===== config.mk =====
export PLATFORM = asap7
export DESIGN_NAME = i2s_codec_responder
export DESIGN_NICKNAME = d
export VERILOG_FILES = /design/src/rtl/codec_pkg.sv /design/src/rtl/sync_edge_det.sv /design/src/rtl/i2s_codec_responder.sv
export SDC_FILE = /design/constraint.sdc
export NUM_CORES = 1
export LEC_CHECK = 0
export BUFFER_PORTS_ARGS = -buffer_cell BUFx2_ASAP7_75t_R
export CAP_MARGIN = 40
export CELL_PAD_IN_SITES_DETAIL_PLACEMENT = 1
export CELL_PAD_IN_SITES_GLOBAL_PLACEMENT = 1
export CORE_MARGIN = 1
export CORE_UTILIZATION = 45
export CORNER = TC
export DETAILED_ROUTE_END_ITERATION = 10
export PLACE_DENSITY = 0.76
export SLEW_MARGIN = 20
export SYNTH_ARGS = -nofsm -noshare
export SYNTH_HDL_FRONTEND = slang
export SYNTH_SLANG_ARGS = --single-unit

===== constraint.sdc =====
# times in ps, capacitances in fF
create_clock -name clk -period 305 [get_ports clk]
set_input_delay 15.25 -clock clk [delete_from_list [all_inputs] [get_ports clk]]
set_output_delay 15.25 -clock clk [all_outputs]
set_load 1 [all_outputs]

===== src/rtl/codec_pkg.sv =====
// Shared I2S link constants and channel encoding, used by both the codec
// interface master and this codec-side responder.
package codec_pkg;

  localparam int DATA_W      = 16;
  localparam int MCLK_DIV    = 4;
  localparam int SCLK_DIV    = 32;
  localparam int LRCLK_DIV   = 1024;
  localparam int BITS_PER_CH = 16;

  typedef enum logic {
    CH_LEFT  = 1'b0,
    CH_RIGHT = 1'b1
  } channel_e;

  // LRCLK low carries the left channel, high carries the right channel.
  function automatic channel_e lr_to_channel(input logic lrclk);
    return lrclk ? CH_RIGHT : CH_LEFT;
  endfunction

endpackage


===== src/rtl/sync_edge_det.sv =====
// Multi-stage synchroniser with a history flop and single-cycle rise/fall strobes.
// Strobes stay masked until the history flop holds a real pin sample, so the
// reset level never shows up as an edge.
module sync_edge_det #(
  parameter int   STAGES  = 2,
  parameter logic RST_VAL = 1'b0
) (
  input  logic clk,
  input  logic rst_n,
  input  logic i_pin,
  output logic o_level,
  output logic o_rise,
  output logic o_fall
);

  logic [STAGES-1:0] r_sync;
  logic              r_hist;
  logic [STAGES:0]   r_vld;

  always_ff @(posedge clk or negedge rst_n) begin
    if (!rst_n) begin
      r_sync <= {STAGES{RST_VAL}};
      r_hist <= RST_VAL;
      r_vld  <= '0;
    end else begin
      // NOTE: non-blocking assignments make every stage take its neighbour's
      // pre-edge value, which is what turns this into a shift chain.
      r_sync <= {r_sync[STAGES-2:0], i_pin};
      r_hist <= r_sync[STAGES-1];
      r_vld  <= {r_vld[STAGES-1:0], 1'b1};
    end
  end

  assign o_level = r_sync[STAGES-1];
  assign o_rise  = r_vld[STAGES] &  o_level & ~r_hist;
  assign o_fall  = r_vld[STAGES] & ~o_level &  r_hist;

endmodule


===== src/rtl/i2s_codec_responder.sv =====
// Codec-side I2S endpoint: oversamples LRCLK/SCLK/SD_in, captures DAC words,
// serialises ADC words with the I2S one-bit delay and flags malformed half-frames.
module i2s_codec_responder
  import codec_pkg::*;
#(
  parameter int DATA_W      = codec_pkg::DATA_W,
  parameter int SYNC_STAGES = 2
) (
  input  logic              clk,
  input  logic              rst_n,
  input  logic              LRCLK,
  input  logic              SCLK,
  input  logic              SD_in,
  input  logic [DATA_W-1:0] adc_left,
  input  logic [DATA_W-1:0] adc_right,
  output logic              adc_req,
  output logic              SD_out,
  output logic [DATA_W-1:0] dac_left,
  output logic [DATA_W-1:0] dac_right,
  output logic              dac_valid,
  output logic              sync_err
);

  localparam logic [4:0] C_BITS    = 5'(DATA_W);
  localparam logic [4:0] C_CNT_MAX = 5'd31;

  logic w_lr_level, w_lr_rise, w_lr_fall;
  logic w_sclk_level, w_sclk_rise, w_sclk_fall;
  logic w_sd_level, w_sd_rise, w_sd_fall;
  logic w_lr_edge;
  logic w_unused_edges;
  channel_e w_new_ch;
  logic [DATA_W-1:0] w_rx_next;

  logic [DATA_W-1:0] r_tx_shreg;
  logic              r_sd_out;
  logic              r_adc_req;
  logic [DATA_W-1:0] r_rx_shreg;
  logic [DATA_W-1:0] r_dac_left;
  logic [DATA_W-1:0] r_dac_right;
  logic              r_dac_valid;
  logic              r_pend_l;
  logic              r_pend_r;
  logic              r_have_left;
  logic [4:0]        r_bit_cnt;
  logic              r_armed;
  logic              r_sync_err;

  sync_edge_det #(.STAGES(SYNC_STAGES), .RST_VAL(1'b1)) u_lr_sync (
    .clk(clk), .rst_n(rst_n), .i_pin(LRCLK),
    .o_level(w_lr_level), .o_rise(w_lr_rise), .o_fall(w_lr_fall)
  );

  sync_edge_det #(.STAGES(SYNC_STAGES), .RST_VAL(1'b1)) u_sclk_sync (
    .clk(clk), .rst_n(rst_n), .i_pin(SCLK),
    .o_level(w_sclk_level), .o_rise(w_sclk_rise), .o_fall(w_sclk_fall)
  );

  sync_edge_det #(.STAGES(SYNC_STAGES), .RST_VAL(1'b0)) u_sd_sync (
    .clk(clk), .rst_n(rst_n), .i_pin(SD_in),
    .o_level(w_sd_level), .o_rise(w_sd_rise), .o_fall(w_sd_fall)
  );

  assign w_unused_edges = w_sclk_level | w_sd_rise | w_sd_fall;
  assign w_lr_edge      = w_lr_rise | w_lr_fall;
  assign w_new_ch       = lr_to_channel(w_lr_level);
  assign w_rx_next      = {r_rx_shreg[DATA_W-2:0], w_sd_level};

  // Transmit: the word loaded at an LRCLK edge starts leaving one SCLK fall later.
  always_ff @(posedge clk or negedge rst_n) begin
    if (!rst_n) begin
      r_tx_shreg <= '0;
      r_sd_out   <= 1'b0;
      r_adc_req  <= 1'b0;
    end else begin
      r_adc_req <= 1'b0;
      if (w_sclk_fall) begin
        r_sd_out <= r_tx_shreg[DATA_W-1];
        if (w_lr_fall) begin
          r_tx_shreg <= adc_left;
          r_adc_req  <= 1'b1;
        end else if (w_lr_rise) begin
          r_tx_shreg <= adc_right;
        end else begin
          r_tx_shreg <= {r_tx_shreg[DATA_W-2:0], 1'b0};
        end
      end
    end
  end

  // Receive: the first SCLK rise after an LRCLK edge samples the finished word's LSB.
  // A right word only completes a pair if its left partner was captured this frame.
  always_ff @(posedge clk or negedge rst_n) begin
    if (!rst_n) begin
      r_rx_shreg  <= '0;
      r_dac_left  <= '0;
      r_dac_right <= '0;
      r_dac_valid <= 1'b0;
      r_pend_l    <= 1'b0;
      r_pend_r    <= 1'b0;
      r_have_left <= 1'b0;
    end else begin
      r_dac_valid <= 1'b0;
      if (w_sclk_rise) begin
        r_rx_shreg <= w_rx_next;
        if (r_pend_l) r_dac_left <= w_rx_next;
        if (r_pend_r) begin
          r_dac_right <= w_rx_next;
          r_dac_valid <= 1'b1;
        end
      end

      if (w_lr_edge && r_armed && w_new_ch == CH_RIGHT) r_pend_l <= 1'b1;
      else if (w_sclk_rise)                            r_pend_l <= 1'b0;

      if (w_lr_edge && r_have_left && w_new_ch == CH_LEFT) r_pend_r <= 1'b1;
      else if (w_sclk_rise)                                r_pend_r <= 1'b0;

      if (w_sclk_rise && r_pend_l)                r_have_left <= 1'b1;
      else if (w_lr_edge && w_new_ch == CH_LEFT)  r_have_left <= 1'b0;
    end
  end

  // Half-frame length check; the half-frame in progress at reset release is not judged.
  always_ff @(posedge clk or negedge rst_n) begin
    if (!rst_n) begin
      r_bit_cnt  <= '0;
      r_armed    <= 1'b0;
      r_sync_err <= 1'b0;
    end else begin
      r_sync_err <= 1'b0;
      if (w_lr_edge) begin
        r_bit_cnt <= '0;
        r_armed   <= 1'b1;
        if (r_armed && r_bit_cnt != C_BITS) r_sync_err <= 1'b1;
      end else if (w_sclk_rise && r_bit_cnt != C_CNT_MAX) begin
        r_bit_cnt <= r_bit_cnt + 5'd1;
      end
    end
  end

  assign adc_req   = r_adc_req;
  assign SD_out    = r_sd_out;
  assign dac_left  = r_dac_left;
  assign dac_right = r_dac_right;
  assign dac_valid = r_dac_valid;
  assign sync_err  = r_sync_err;

endmodule


==> reports/qor.yml, run 1 <==
status:
  outcome: "finished clean"
place:
  dp_slack_ps: 29.3
  dp_hpwl_um: 833
  dpl-instance-area_um2: 70.5
  gp_congestion: 0.518
  dp_cells: 606
  io_buffers: 72
route:
  m3RoutedLength_um: 602
  routedWlPerCell_um: 1.79
  viasPerCell: 6.21
  top_layer_used: "M5"
  dr.pass1.iters: 3
  wl_m2_um: 459
  m4_length_um: 98
  num_vias: 4174
  drtIter0Drc: 101
  drc: 0
  finalWirelength_mm: 1.21
  ant_nets: 0
min_path:
  worst_hold_startpoint: "adc_right[1]"
  holdPathStages: 5
  min_to: "r_tx_shreg[1]$_DFFE_PN0P_"
  min_path_type: "in2reg"
finish:
  fin_area_um2: 75.7
  syn2layout_area_growth_pct: 26.1
  final_cells: 672
  final_util_pct: 58.0
  drive_gt1_share_pct: 38.9
  layout.nets: 621
  diodes: 0
floorplanning:
  initial_core_util_pct: 46.0
  die_x_um: 13.6
  die_area_um2: 184
  die_h_um: 13.6
  core_area_um2: 130
  rows: 42
  io_pins: 73
clock_tree:
  clkTransAtPathRegs_ps: 25
  clock_path_buffers: 2
  clkLatencyLatePin_ps: 64
  root_buffer: "BUFx4"
  cts_max_level: 3
  cts_tree: "built"
  cts.repair.resized: 0
  cts_inserted_buffers: 9
  cts.sinks: 87
timing:
  skew_ps: 4.19
  finalHoldViolCount: 0
  report.final.slew_viol_count: 0
  max_freq_mhz: 3580
  finalCriticalPeriod_ps: 279
  finalSetupViolations: 0
  worst_slack_ps: 25.6
  maxSlewHeadroom_pct: 35.5
  rsz0062_at_grt: "false"
  setup-tns-final_ps: 0
  period_share_pct: 91.6
  tightestPinTransition_ps: 206
synthesis:
  netlist_instances: 371
  synthDistinctLibCells: 34
  synth-seq-area-share_pct: 54.9
  yosys_warnings: 1
  syn_area_um2: 60.0
  synth_area_per_cell_um2: 0.162
  ys_ff_latch: 87
  synthArstFlopShare_pct: 100
  synth_ff_type: "DFFASRHQNx1"
global_routing:
  grt_use_total_pct: 8.57
  grt_overflow: 0
  grt_max_degree: 41
  first_global_vias: 4063
  grt_pass1_wl_mm: 1.98
power:
  p_leak_nw: 47.5
  vdd_drop_max_v: 0.00493
  cellPowerDensity_nw_per_um2: 13500
setup_path:
  path_max_fanout: 10
  r2r_cells: 6
  cp.arrival_ps: 328
  r2r-start: "u_sclk_sync.r_hist$_DFF_PN1_"
  reg2reg_to: "r_tx_shreg[10]$_DFFE_PN0P_"
  startpoint_type: "flop"
  cp.required_ps: 353
  cp-end-kind: "flop"
  crit_type: "reg2reg"
  reg2reg_slack_ps: 26
run:
  max-cap-violations: 0
## worst max-delay path by stage
stage                                      start                    endpoint  slack (ps)  cells after the start
floorplan           u_lr_sync.r_vld[2]$_DFF_PN0_  r_tx_shreg[12]$_DFFE_PN0P_          77                      7
detailed placement  u_lr_sync.r_vld[2]$_DFF_PN0_  r_tx_shreg[10]$_DFFE_PN0P_          29                      5
finish              u_sclk_sync.r_hist$_DFF_PN1_  r_tx_shreg[10]$_DFFE_PN0P_          26                      6
CTS                 u_lr_sync.r_vld[2]$_DFF_PN0_  r_tx_shreg[10]$_DFFE_PN0P_          10                      6
global placement    u_lr_sync.r_vld[2]$_DFF_PN0_   r_tx_shreg[1]$_DFFE_PN0P_          35                      5
global route        u_lr_sync.r_vld[2]$_DFF_PN0_  r_tx_shreg[10]$_DFFE_PN0P_          18                      7
## cell usage after synthesis, drive strengths merged (3+ instances only)
cell type	n	share of area, %
OAI22	10	2.4
AO22	7	1.6
OR3	7	1.0
DFFASRHQN	87	55
AOI211	10	2.9
OA21	10	1.7
OR4	4	0.70
NAND2	7	1.1
AND4	9	1.5
AO221	4	0.97
AO222	3	0.87
AND2	53	7.7
INV	65	4.9
BUF	20	3.6
AOI21	47	9.1
OAI21	12	2.3
AND3	7	1.0
NOR2	4	0.78
## power breakdown
| group | switching [mW] | internal (mW) |
|---|---|---|
| clock | 0.113 | 0.0676 |
| combinational | 0.150 | 0.186 |
| sequential | 0.0737 | 0.435 |
| total | 0.337 | 0.688 |
## layout by cell type, fill, tap and decap left out, types with 5 or more instances in the layout
| cell type | Yosys | layout |
|---|---|---|
| BUFx4 | 0 | 9 |
| OR3x1 | 6 | 6 |
| BUFx3 | 9 | 12 |
| INVx1 | 62 | 62 |
| OA21x2 | 10 | 10 |
| AOI21x1 | 47 | 47 |
| AND4x1 | 9 | 9 |
| NAND2x1 | 6 | 6 |
| AND2x2 | 53 | 53 |
| BUFx2 | 2 | 124 |
| OAI21x1 | 12 | 12 |
| OAI22x1 | 10 | 10 |
| AO22x1 | 5 | 5 |
| AOI211x1 | 10 | 10 |
| TIEHIx1 | 1 | 88 |
| AND3x1 | 6 | 6 |
| DFFASRHQNx1 | 87 | 87 |
## per-stage QoR
| stage | total power, mW | hold slack [ps] |
|---|---|---|
| after global routing | 1.07 | 2.92 |
| after global placement | 0.834 | 20.7 |
| final | 1.02 | 4.11 |
| after floorplan | 0.733 | -11.4 |
| after detailed placement | 0.841 | 20.8 |
| after CTS | 1.03 | 2.00 |
## flip-flops by register name, indices dropped and copies added (netlist names), 2 cells and up
signal,flops
u_sd_sync.r_sync,2
r_rx_shreg,15
dac_left,16
u_lr_sync.r_vld,2
u_sclk_sync.r_sync,2
r_tx_shreg,16
r_bit_cnt,5
u_lr_sync.r_sync,2
dac_right,16
## layer usage
metal / track usage [%] / up-vias
M2: 19.3 / 2355
M5: 3.23 / 0
M3: 17.2 / 209
M7: 0 / -
M4: 2.47 / 50
M1: - / 1560
M6: 0 / 0
## kinds of logic after synthesis
kind of cell    share of synthesized area (%)
compound gates                           22.5
other cells                            0.0729
flops                                    54.9
buf+inv                                  8.45
simple gates                             14.1
## worst max-delay path, stage by stage, from the launching register on
cell         delay (ps)
DFFASRHQNx1          73
INVx2                20
AND3x1               57
BUFx3                49
OAI21x1              20
OAI22x1              17
BUFx2                23
## repair_timing
item / CTS / global route
setup endpoints to repair: 0 / 2
hold endpoints to repair: 65 / 0
setup buffers: 0 / 1
hold buffers: 50 / 0
## area by class of cell
class / count / area (um^2)
fill: 1005 / 54.7
sequential: 87 / 33.0
multi-input combinational: 198 / 21.9
timing repair buffer: 135 / 10.2
tie: 88 / 3.85
inverter: 65 / 2.92
tap: 84 / 2.45
clock buffer: 12 / 1.14
clock inverter: 3 / 0.248
No activity file was read; power rests on OpenSTA's default activity.
==> inputs of run 2 (changes only) <==
Settings changed: CORE_ASPECT_RATIO set to 1.25.
==> reports/qor.yml, run 2 (synthesized netlist as in run 1, its figures left out) <==
route:
  viasPerCell: 6.02  # was 6.21
  dr.pass1.iters: 3  # unchanged
  num_vias: 4096  # was 4,174
  drtIter0Drc: 83  # was 101
  ant_nets: 0  # unchanged
  routedWlPerCell_um: 1.81  # was 1.79 um
  finalWirelength_mm: 1.23  # was 1.21 mm
  drc: 0  # unchanged
timing:
  tightestPinTransition_ps: 171  # was 206 ps
  setup-tns-final_ps: 0  # unchanged
  max_freq_mhz: 3560  # was 3580 MHz
  worst_slack_ps: 24.2  # was 25.6 ps
  period_share_pct: 92.1  # was 91.6%
  finalCriticalPeriod_ps: 281  # was 279 ps
  finalHoldViolCount: 0  # unchanged
  finalSetupViolations: 0  # unchanged
  rsz0062_at_grt: "false"  # unchanged
  report.final.slew_viol_count: 0  # unchanged
  maxSlewHeadroom_pct: 46.4  # was 35.5%
  skew_ps: 4.45  # was 4.19 ps
setup_path:
  endpoint: "r_tx_shreg[7]$_DFFE_PN0P_"  # was r_tx_shreg[10]$_DFFE_PN0P_
  cp-startpoint: "u_lr_sync.r_vld[2]$_DFF_PN0_"  # was u_sclk_sync.r_hist$_DFF_PN1_
  startpoint_type: "flop"  # unchanged
  cp.required_ps: 352  # was 353 ps
  max_stage_delay_ps: 95  # was 73 ps
  cp-end-kind: "flop"  # unchanged
  reg2reg_slack_ps: 24  # was 26 ps
  r2r-start: "u_lr_sync.r_vld[2]$_DFF_PN0_"  # was u_sclk_sync.r_hist$_DFF_PN1_
  crit_type: "reg2reg"  # unchanged
  slowest_stage: "DFFASRHQNx1"  # unchanged
  crit_chain: "INVx3 > AND3x1 > BUFx3 > OAI21x1 > OAI22x1 > BUFx2"  # was INVx2 > AND3x1 > BUFx3 > OAI21x1 > OAI22x1 > BUFx2
  r2r_cells: 6  # unchanged
  reg2reg_to: "r_tx_shreg[7]$_DFFE_PN0P_"  # was r_tx_shreg[10]$_DFFE_PN0P_
  path_max_fanout: 10  # unchanged
  cp.arrival_ps: 327  # was 328 ps
finish:
  layout.nets: 620  # was 621
  drive_gt1_share_pct: 38.7  # was 38.9%
  n_fill_cell: 935  # was 1,005
  layout_commonest_cell: "BUFx2"  # unchanged
  diodes: 0  # unchanged
  seq_area_um2: 33.0  # unchanged
  final_cell_mix: "BUFx2 (123), TIEHIx1 (88), DFFASRHQNx1 (87)"  # was BUFx2 (124), TIEHIx1 (88), DFFASRHQNx1 (87)
  syn2layout_area_growth_pct: 26.7  # was 26.1%
  final_util_pct: 58.4  # was 58.0%
  fin_area_um2: 76.1  # was 75.7 um^2
  multi_input_area_um2: 21.9  # unchanged
floorplanning:
  initial_core_util_pct: 46.1  # was 46.0%
  die_area_um2: 184  # about the same
  die_h_um: 14.9  # was 13.6 um
  die_x_um: 12.3  # was 13.6 um
  io_pins: 73  # unchanged
  core_area_um2: 130  # about the same
  rows: 47  # was 42
clock_tree:
  post-cts-setup-buffers: 0  # unchanged
  clock_path_buffers: 2  # unchanged
  cts_max_level: 3  # unchanged
  cts_inserted_buffers: 9  # unchanged
  cts_tree: "built"  # unchanged
  cts.sinks: 87  # unchanged
  clkTransAtPathRegs_ps: 26  # was 25 ps
  root_buffer: "BUFx4"  # unchanged
  cts.repair.resized: 0  # unchanged
  clkLatencyLatePin_ps: 64  # about the same
power:
  combPwrFrac_pct: 31.9  # was 32.8%
  seq_power_share_pct: 48.8  # was 49.6%
  vdd_drop_max_v: 0.00514  # was 0.00493 V
  clockPowerShare_pct: 19.3  # was 17.6%
  p_leak_nw: 47.8  # was 47.5 nW
  cellPowerDensity_nw_per_um2: 13800  # was 13,500 nW/um^2
  p_sw_share_pct: 31.7  # was 32.8%
  power_switching_uw: 332  # was 337 uW
  p_int_uw: 715  # was 688 uW
place:
  dp_hpwl_um: 852  # was 833 um
  dp_slack_ps: 38.3  # was 29.3 ps
  gp_congestion: 0.511  # was 0.518
  io_buffers: 72  # unchanged
  dpl-instance-area_um2: 70.8  # was 70.5 um^2
global_routing:
  first_global_vias: 4105  # was 4,063
  grt_use_total_pct: 8.49  # was 8.57%
  grt_max_degree: 38  # was 41
  grt_overflow: 0  # unchanged
  grt_pass1_wl_mm: 2.03  # was 1.98 mm
status:
  outcome: "finished clean"  # unchanged
run:
  max-cap-violations: 0  # unchanged
min_path:
  min_path_type: "in2reg"  # unchanged
run 2: per-layer routing:
layer / vias up / wire [um] / GRT usage (%)
M7: - / 0 / 0
M6: 0 / 0 / 0
M5: 0 / 33 / 2.50
M4: 38 / 101 / 2.93
M3: 182 / 654 / 18.0
M2: 2319 / 439 / 17.9
M1: 1557 / - / -
run 2: final cells by class:
cell class	count	share of cell area (%)
repair buffers	134	13.2
well taps	94	3.60
clock buffers	14	2.13
tie cells	88	5.06
inverters	65	3.83
multi-input cells	198	28.8
flip-flops and latches	87	43.4
run 2: how the worst min path moves through the flow:
| stage | start | cells after the start | endpoint | slack (ps) |
|---|---|---|---|---|
| 2_1_floorplan | rst_n | 0 | u_lr_sync.r_hist$_DFF_PN1_ | -11 |
| 3_3_place_gp | SD_in | 1 | u_sd_sync.r_sync[0]$_DFF_PN0_ | 21 |
| 3_5_place_dp | SD_in | 1 | u_sd_sync.r_sync[0]$_DFF_PN0_ | 21 |
| 4_1_cts | adc_left[3] | 3 | r_tx_shreg[3]$_DFFE_PN0P_ | 0.09 |
| 5_1_grt | adc_right[6] | 5 | r_tx_shreg[6]$_DFFE_PN0P_ | 1 |
| 6_report | adc_right[12] | 5 | r_tx_shreg[12]$_DFFE_PN0P_ | 3 |
run 2: repair_timing:
action                                  in CTS  in global routing
hold buffers                                48                  2
endpoints found under the setup margin       0                  0
endpoints found under the hold margin       60                  2
run 2: through the flow:
step                hold WS [ps]  power (mW)  std cells
floorplan                  -11.4       0.733        458
global placement            20.6       0.834        616
detailed placement          20.7       0.842        616
CTS                       0.0862        1.05        678
global route                1.23        1.09        680
finish                      2.98        1.05        680
run 2: power by group through the flow:
stage                     Sequential, mW  Combinational [mW]  Clock (mW)
after floorplan                    0.507               0.227           0
after global placement             0.519               0.315           0
after detailed placement           0.522               0.320           0
after CTS                          0.512               0.337       0.203
after global routing               0.519               0.357       0.212
final                              0.511               0.334       0.202
run 2: critical path: cells and delay by family, from the launching register on:
family	cells	cell delay, ps
DFF	1	95
AOI/OAI and AO/OA	2	34
and+or+nand+nor	1	45
buffers and inverters	3	87
==> inputs of run 3 (changes only) <==
Settings changed: CTS_BUF_LIST set to BUFx8_ASAP7_75t_R, MAX_ROUTING_LAYER set to M5.
==> reports/qor.yml, run 3 (synthesized netlist as in run 1, its figures left out) <==
floorplanning:
  core_area_um2: 130  # unchanged
  die_h_um: 14.9  # unchanged
  initial_core_util_pct: 46.1  # unchanged
  die_x_um: 12.3  # unchanged
  io_pins: 73  # unchanged
  die_area_um2: 184  # unchanged
  rows: 47  # unchanged
timing:
  report.final.slew_viol_count: 0  # unchanged
  setup-tns-final_ps: 0  # unchanged
  rsz0062_at_grt: "false"  # unchanged
  finalHoldViolCount: 0  # unchanged
  skew_ps: 3.55  # was 4.45 ps
  max_freq_mhz: 3560  # about the same
  maxSlewHeadroom_pct: 56.2  # was 46.4%
  holdWs_ps: 2.00  # was 2.98 ps
  tightestPinTransition_ps: 140  # was 171 ps
  period_share_pct: 92.1  # about the same
  finalCriticalPeriod_ps: 281  # about the same
  finalSetupViolations: 0  # unchanged
place:
  gp_congestion: 0.527  # was 0.511
  dpl-instance-area_um2: 70.8  # unchanged
  dp_hpwl_um: 861  # was 852 um
  io_buffers: 72  # unchanged
clock_tree:
  root_buffer: "BUFx8"  # was BUFx4
  clkTransAtPathRegs_ps: 18  # was 26 ps
  post-cts-setup-buffers: 0  # unchanged
  clkLatencyLatePin_ps: 54  # was 64 ps
  cts_max_level: 3  # unchanged
  cts_inserted_buffers: 9  # unchanged
  clock_path_buffers: 2  # unchanged
  cts_tree: "built"  # unchanged
  cts.sinks: 87  # unchanged
route:
  routedWlPerCell_um: 1.78  # was 1.81 um
  wl_m2_um: 430  # was 439 um
  finalWirelength_mm: 1.17  # was 1.23 mm
  drtIter0Drc: 70  # was 83
  dr.pass1.iters: 2  # was 3
  ant_nets: 0  # unchanged
  m4_length_um: 87  # was 101 um
  viasPerCell: 6.12  # was 6.02
  m3RoutedLength_um: 620  # was 654 um
  drc: 0  # unchanged
  num_vias: 4019  # was 4,096
setup_path:
  crit_type: "reg2reg"  # unchanged
  cp.required_ps: 342  # was 352 ps
  path_max_fanout: 10  # unchanged
  startpoint_type: "flop"  # unchanged
  cp-end-kind: "flop"  # unchanged
  cp.arrival_ps: 317  # was 327 ps
min_path:
  min_path_type: "in2reg"  # unchanged
global_routing:
  grt_pass1_wl_mm: 1.94  # was 2.03 mm
  grt_max_degree: 42  # was 38
  grt_overflow: 0  # unchanged
  grt_use_total_pct: 10.5  # was 8.49%
  first_global_vias: 4005  # was 4,105
finish:
  syn2layout_area_growth_pct: 24.6  # was 26.7%
  layout.nets: 597  # was 620
  layout_commonest_cell: "BUFx2"  # unchanged
  final_cell_mix: "BUFx2 (98), TIEHIx1 (88), DFFASRHQNx1 (87)"  # was BUFx2 (123), TIEHIx1 (88), DFFASRHQNx1 (87)
  n_fill_cell: 930  # was 935
  diodes: 0  # unchanged
  fin_area_um2: 74.8  # was 76.1 um^2
  drive_gt1_share_pct: 36.1  # was 38.7%
  final_util_pct: 57.5  # was 58.4%
power:
  cellPowerDensity_nw_per_um2: 14300  # was 13,800 nW/um^2
  p_leak_nw: 46.9  # was 47.8 nW
  vdd_drop_max_v: 0.00538  # was 0.00514 V
status:
  outcome: "finished clean"  # unchanged
run:
  max-cap-violations: 0  # unchanged
run 3: cell count changes in the layout (fill, tap and decap cells not counted), sizes merged:
| cell | previous run | this run |
|---|---|---|
| BUF | 148 | 121 |
| INV | 65 | 69 |
run 3: cell type report:
class	instances	area (um^2)	share of cell area, %
flip-flops and latches	87	33.0	44.1
inverters	65	2.92	3.90
multi-input cells	198	21.9	29.3
tie cells	88	3.85	5.15
well taps	94	2.74	3.66
repair buffers	111	8.34	11.1
clock buffers	10	1.75	2.34
clock inverters	4	0.292	0.390
run 3: routing by layer:
layer | track usage (%) | up-vias | part of all wire, %
M5 | 2.36 | 0 | 2.6
M3 | 17.5 | 199 | 53
M6 | - | 0 | 0
M7 | - | - | 0
M2 | 17.1 | 2273 | 37
M4 | 2.43 | 36 | 7.4
M1 | - | 1511 | -
run 3: path summary, 6_finish.rpt:
| kind | slack [ps] | endpoint | startpoint | depth (start not counted) |
|---|---|---|---|---|
| worst max-delay path | 24 | r_tx_shreg[5]$_DFFE_PN0P_ | u_lr_sync.r_vld[2]$_DFF_PN0_ | 6 |
| min in group asynchronous | 7 | r_rx_shreg[10]$_DFFE_PN0P_ | rst_n | 3 |
| worst max register to register | 24 | r_tx_shreg[5]$_DFFE_PN0P_ | u_lr_sync.r_vld[2]$_DFF_PN0_ | 6 |
| max in group asynchronous | 196 | r_rx_shreg[11]$_DFFE_PN0P_ | rst_n | 4 |
| worst min-delay path | 2 | r_tx_shreg[1]$_DFFE_PN0P_ | adc_right[1] | 4 |
| worst min register to register | 45 | u_lr_sync.r_sync[1]$_DFF_PN1_ | u_lr_sync.r_sync[0]$_DFF_PN1_ | 1 |
run 3: through the flow:
step / cells / total power, mW / setup slack [ps]
final: 657 / 1.07 / 24.2
after global routing: 657 / 1.11 / 16.9
after CTS: 653 / 1.08 / 28.6
after detailed placement: 616 / 0.843 / 39.5
after global placement: 616 / 0.834 / 39.2
after floorplan: 458 / 0.733 / 77.0
run 3: power by group:
part           leakage [nW]  internal [mW]  total, mW  switching, mW
clock network          2.69          0.117      0.232          0.116
registers              15.7          0.437      0.513         0.0757
logic                  28.5          0.179      0.325          0.146
total                  46.9          0.733       1.07          0.337
run 3: timing repair:
action	4_1_cts	5_1_grt
resized for setup	0	0
endpoints found under the hold margin	48	2
hold buffers	23	4
run 3: worst max-delay path, stage by stage (launching register included):
cell         delay (ps)
DFFASRHQNx1          93
INVx3                23
AND3x1               46
BUFx3                42
OAI21x1              18
OAI22x1              16
BUFx2                22
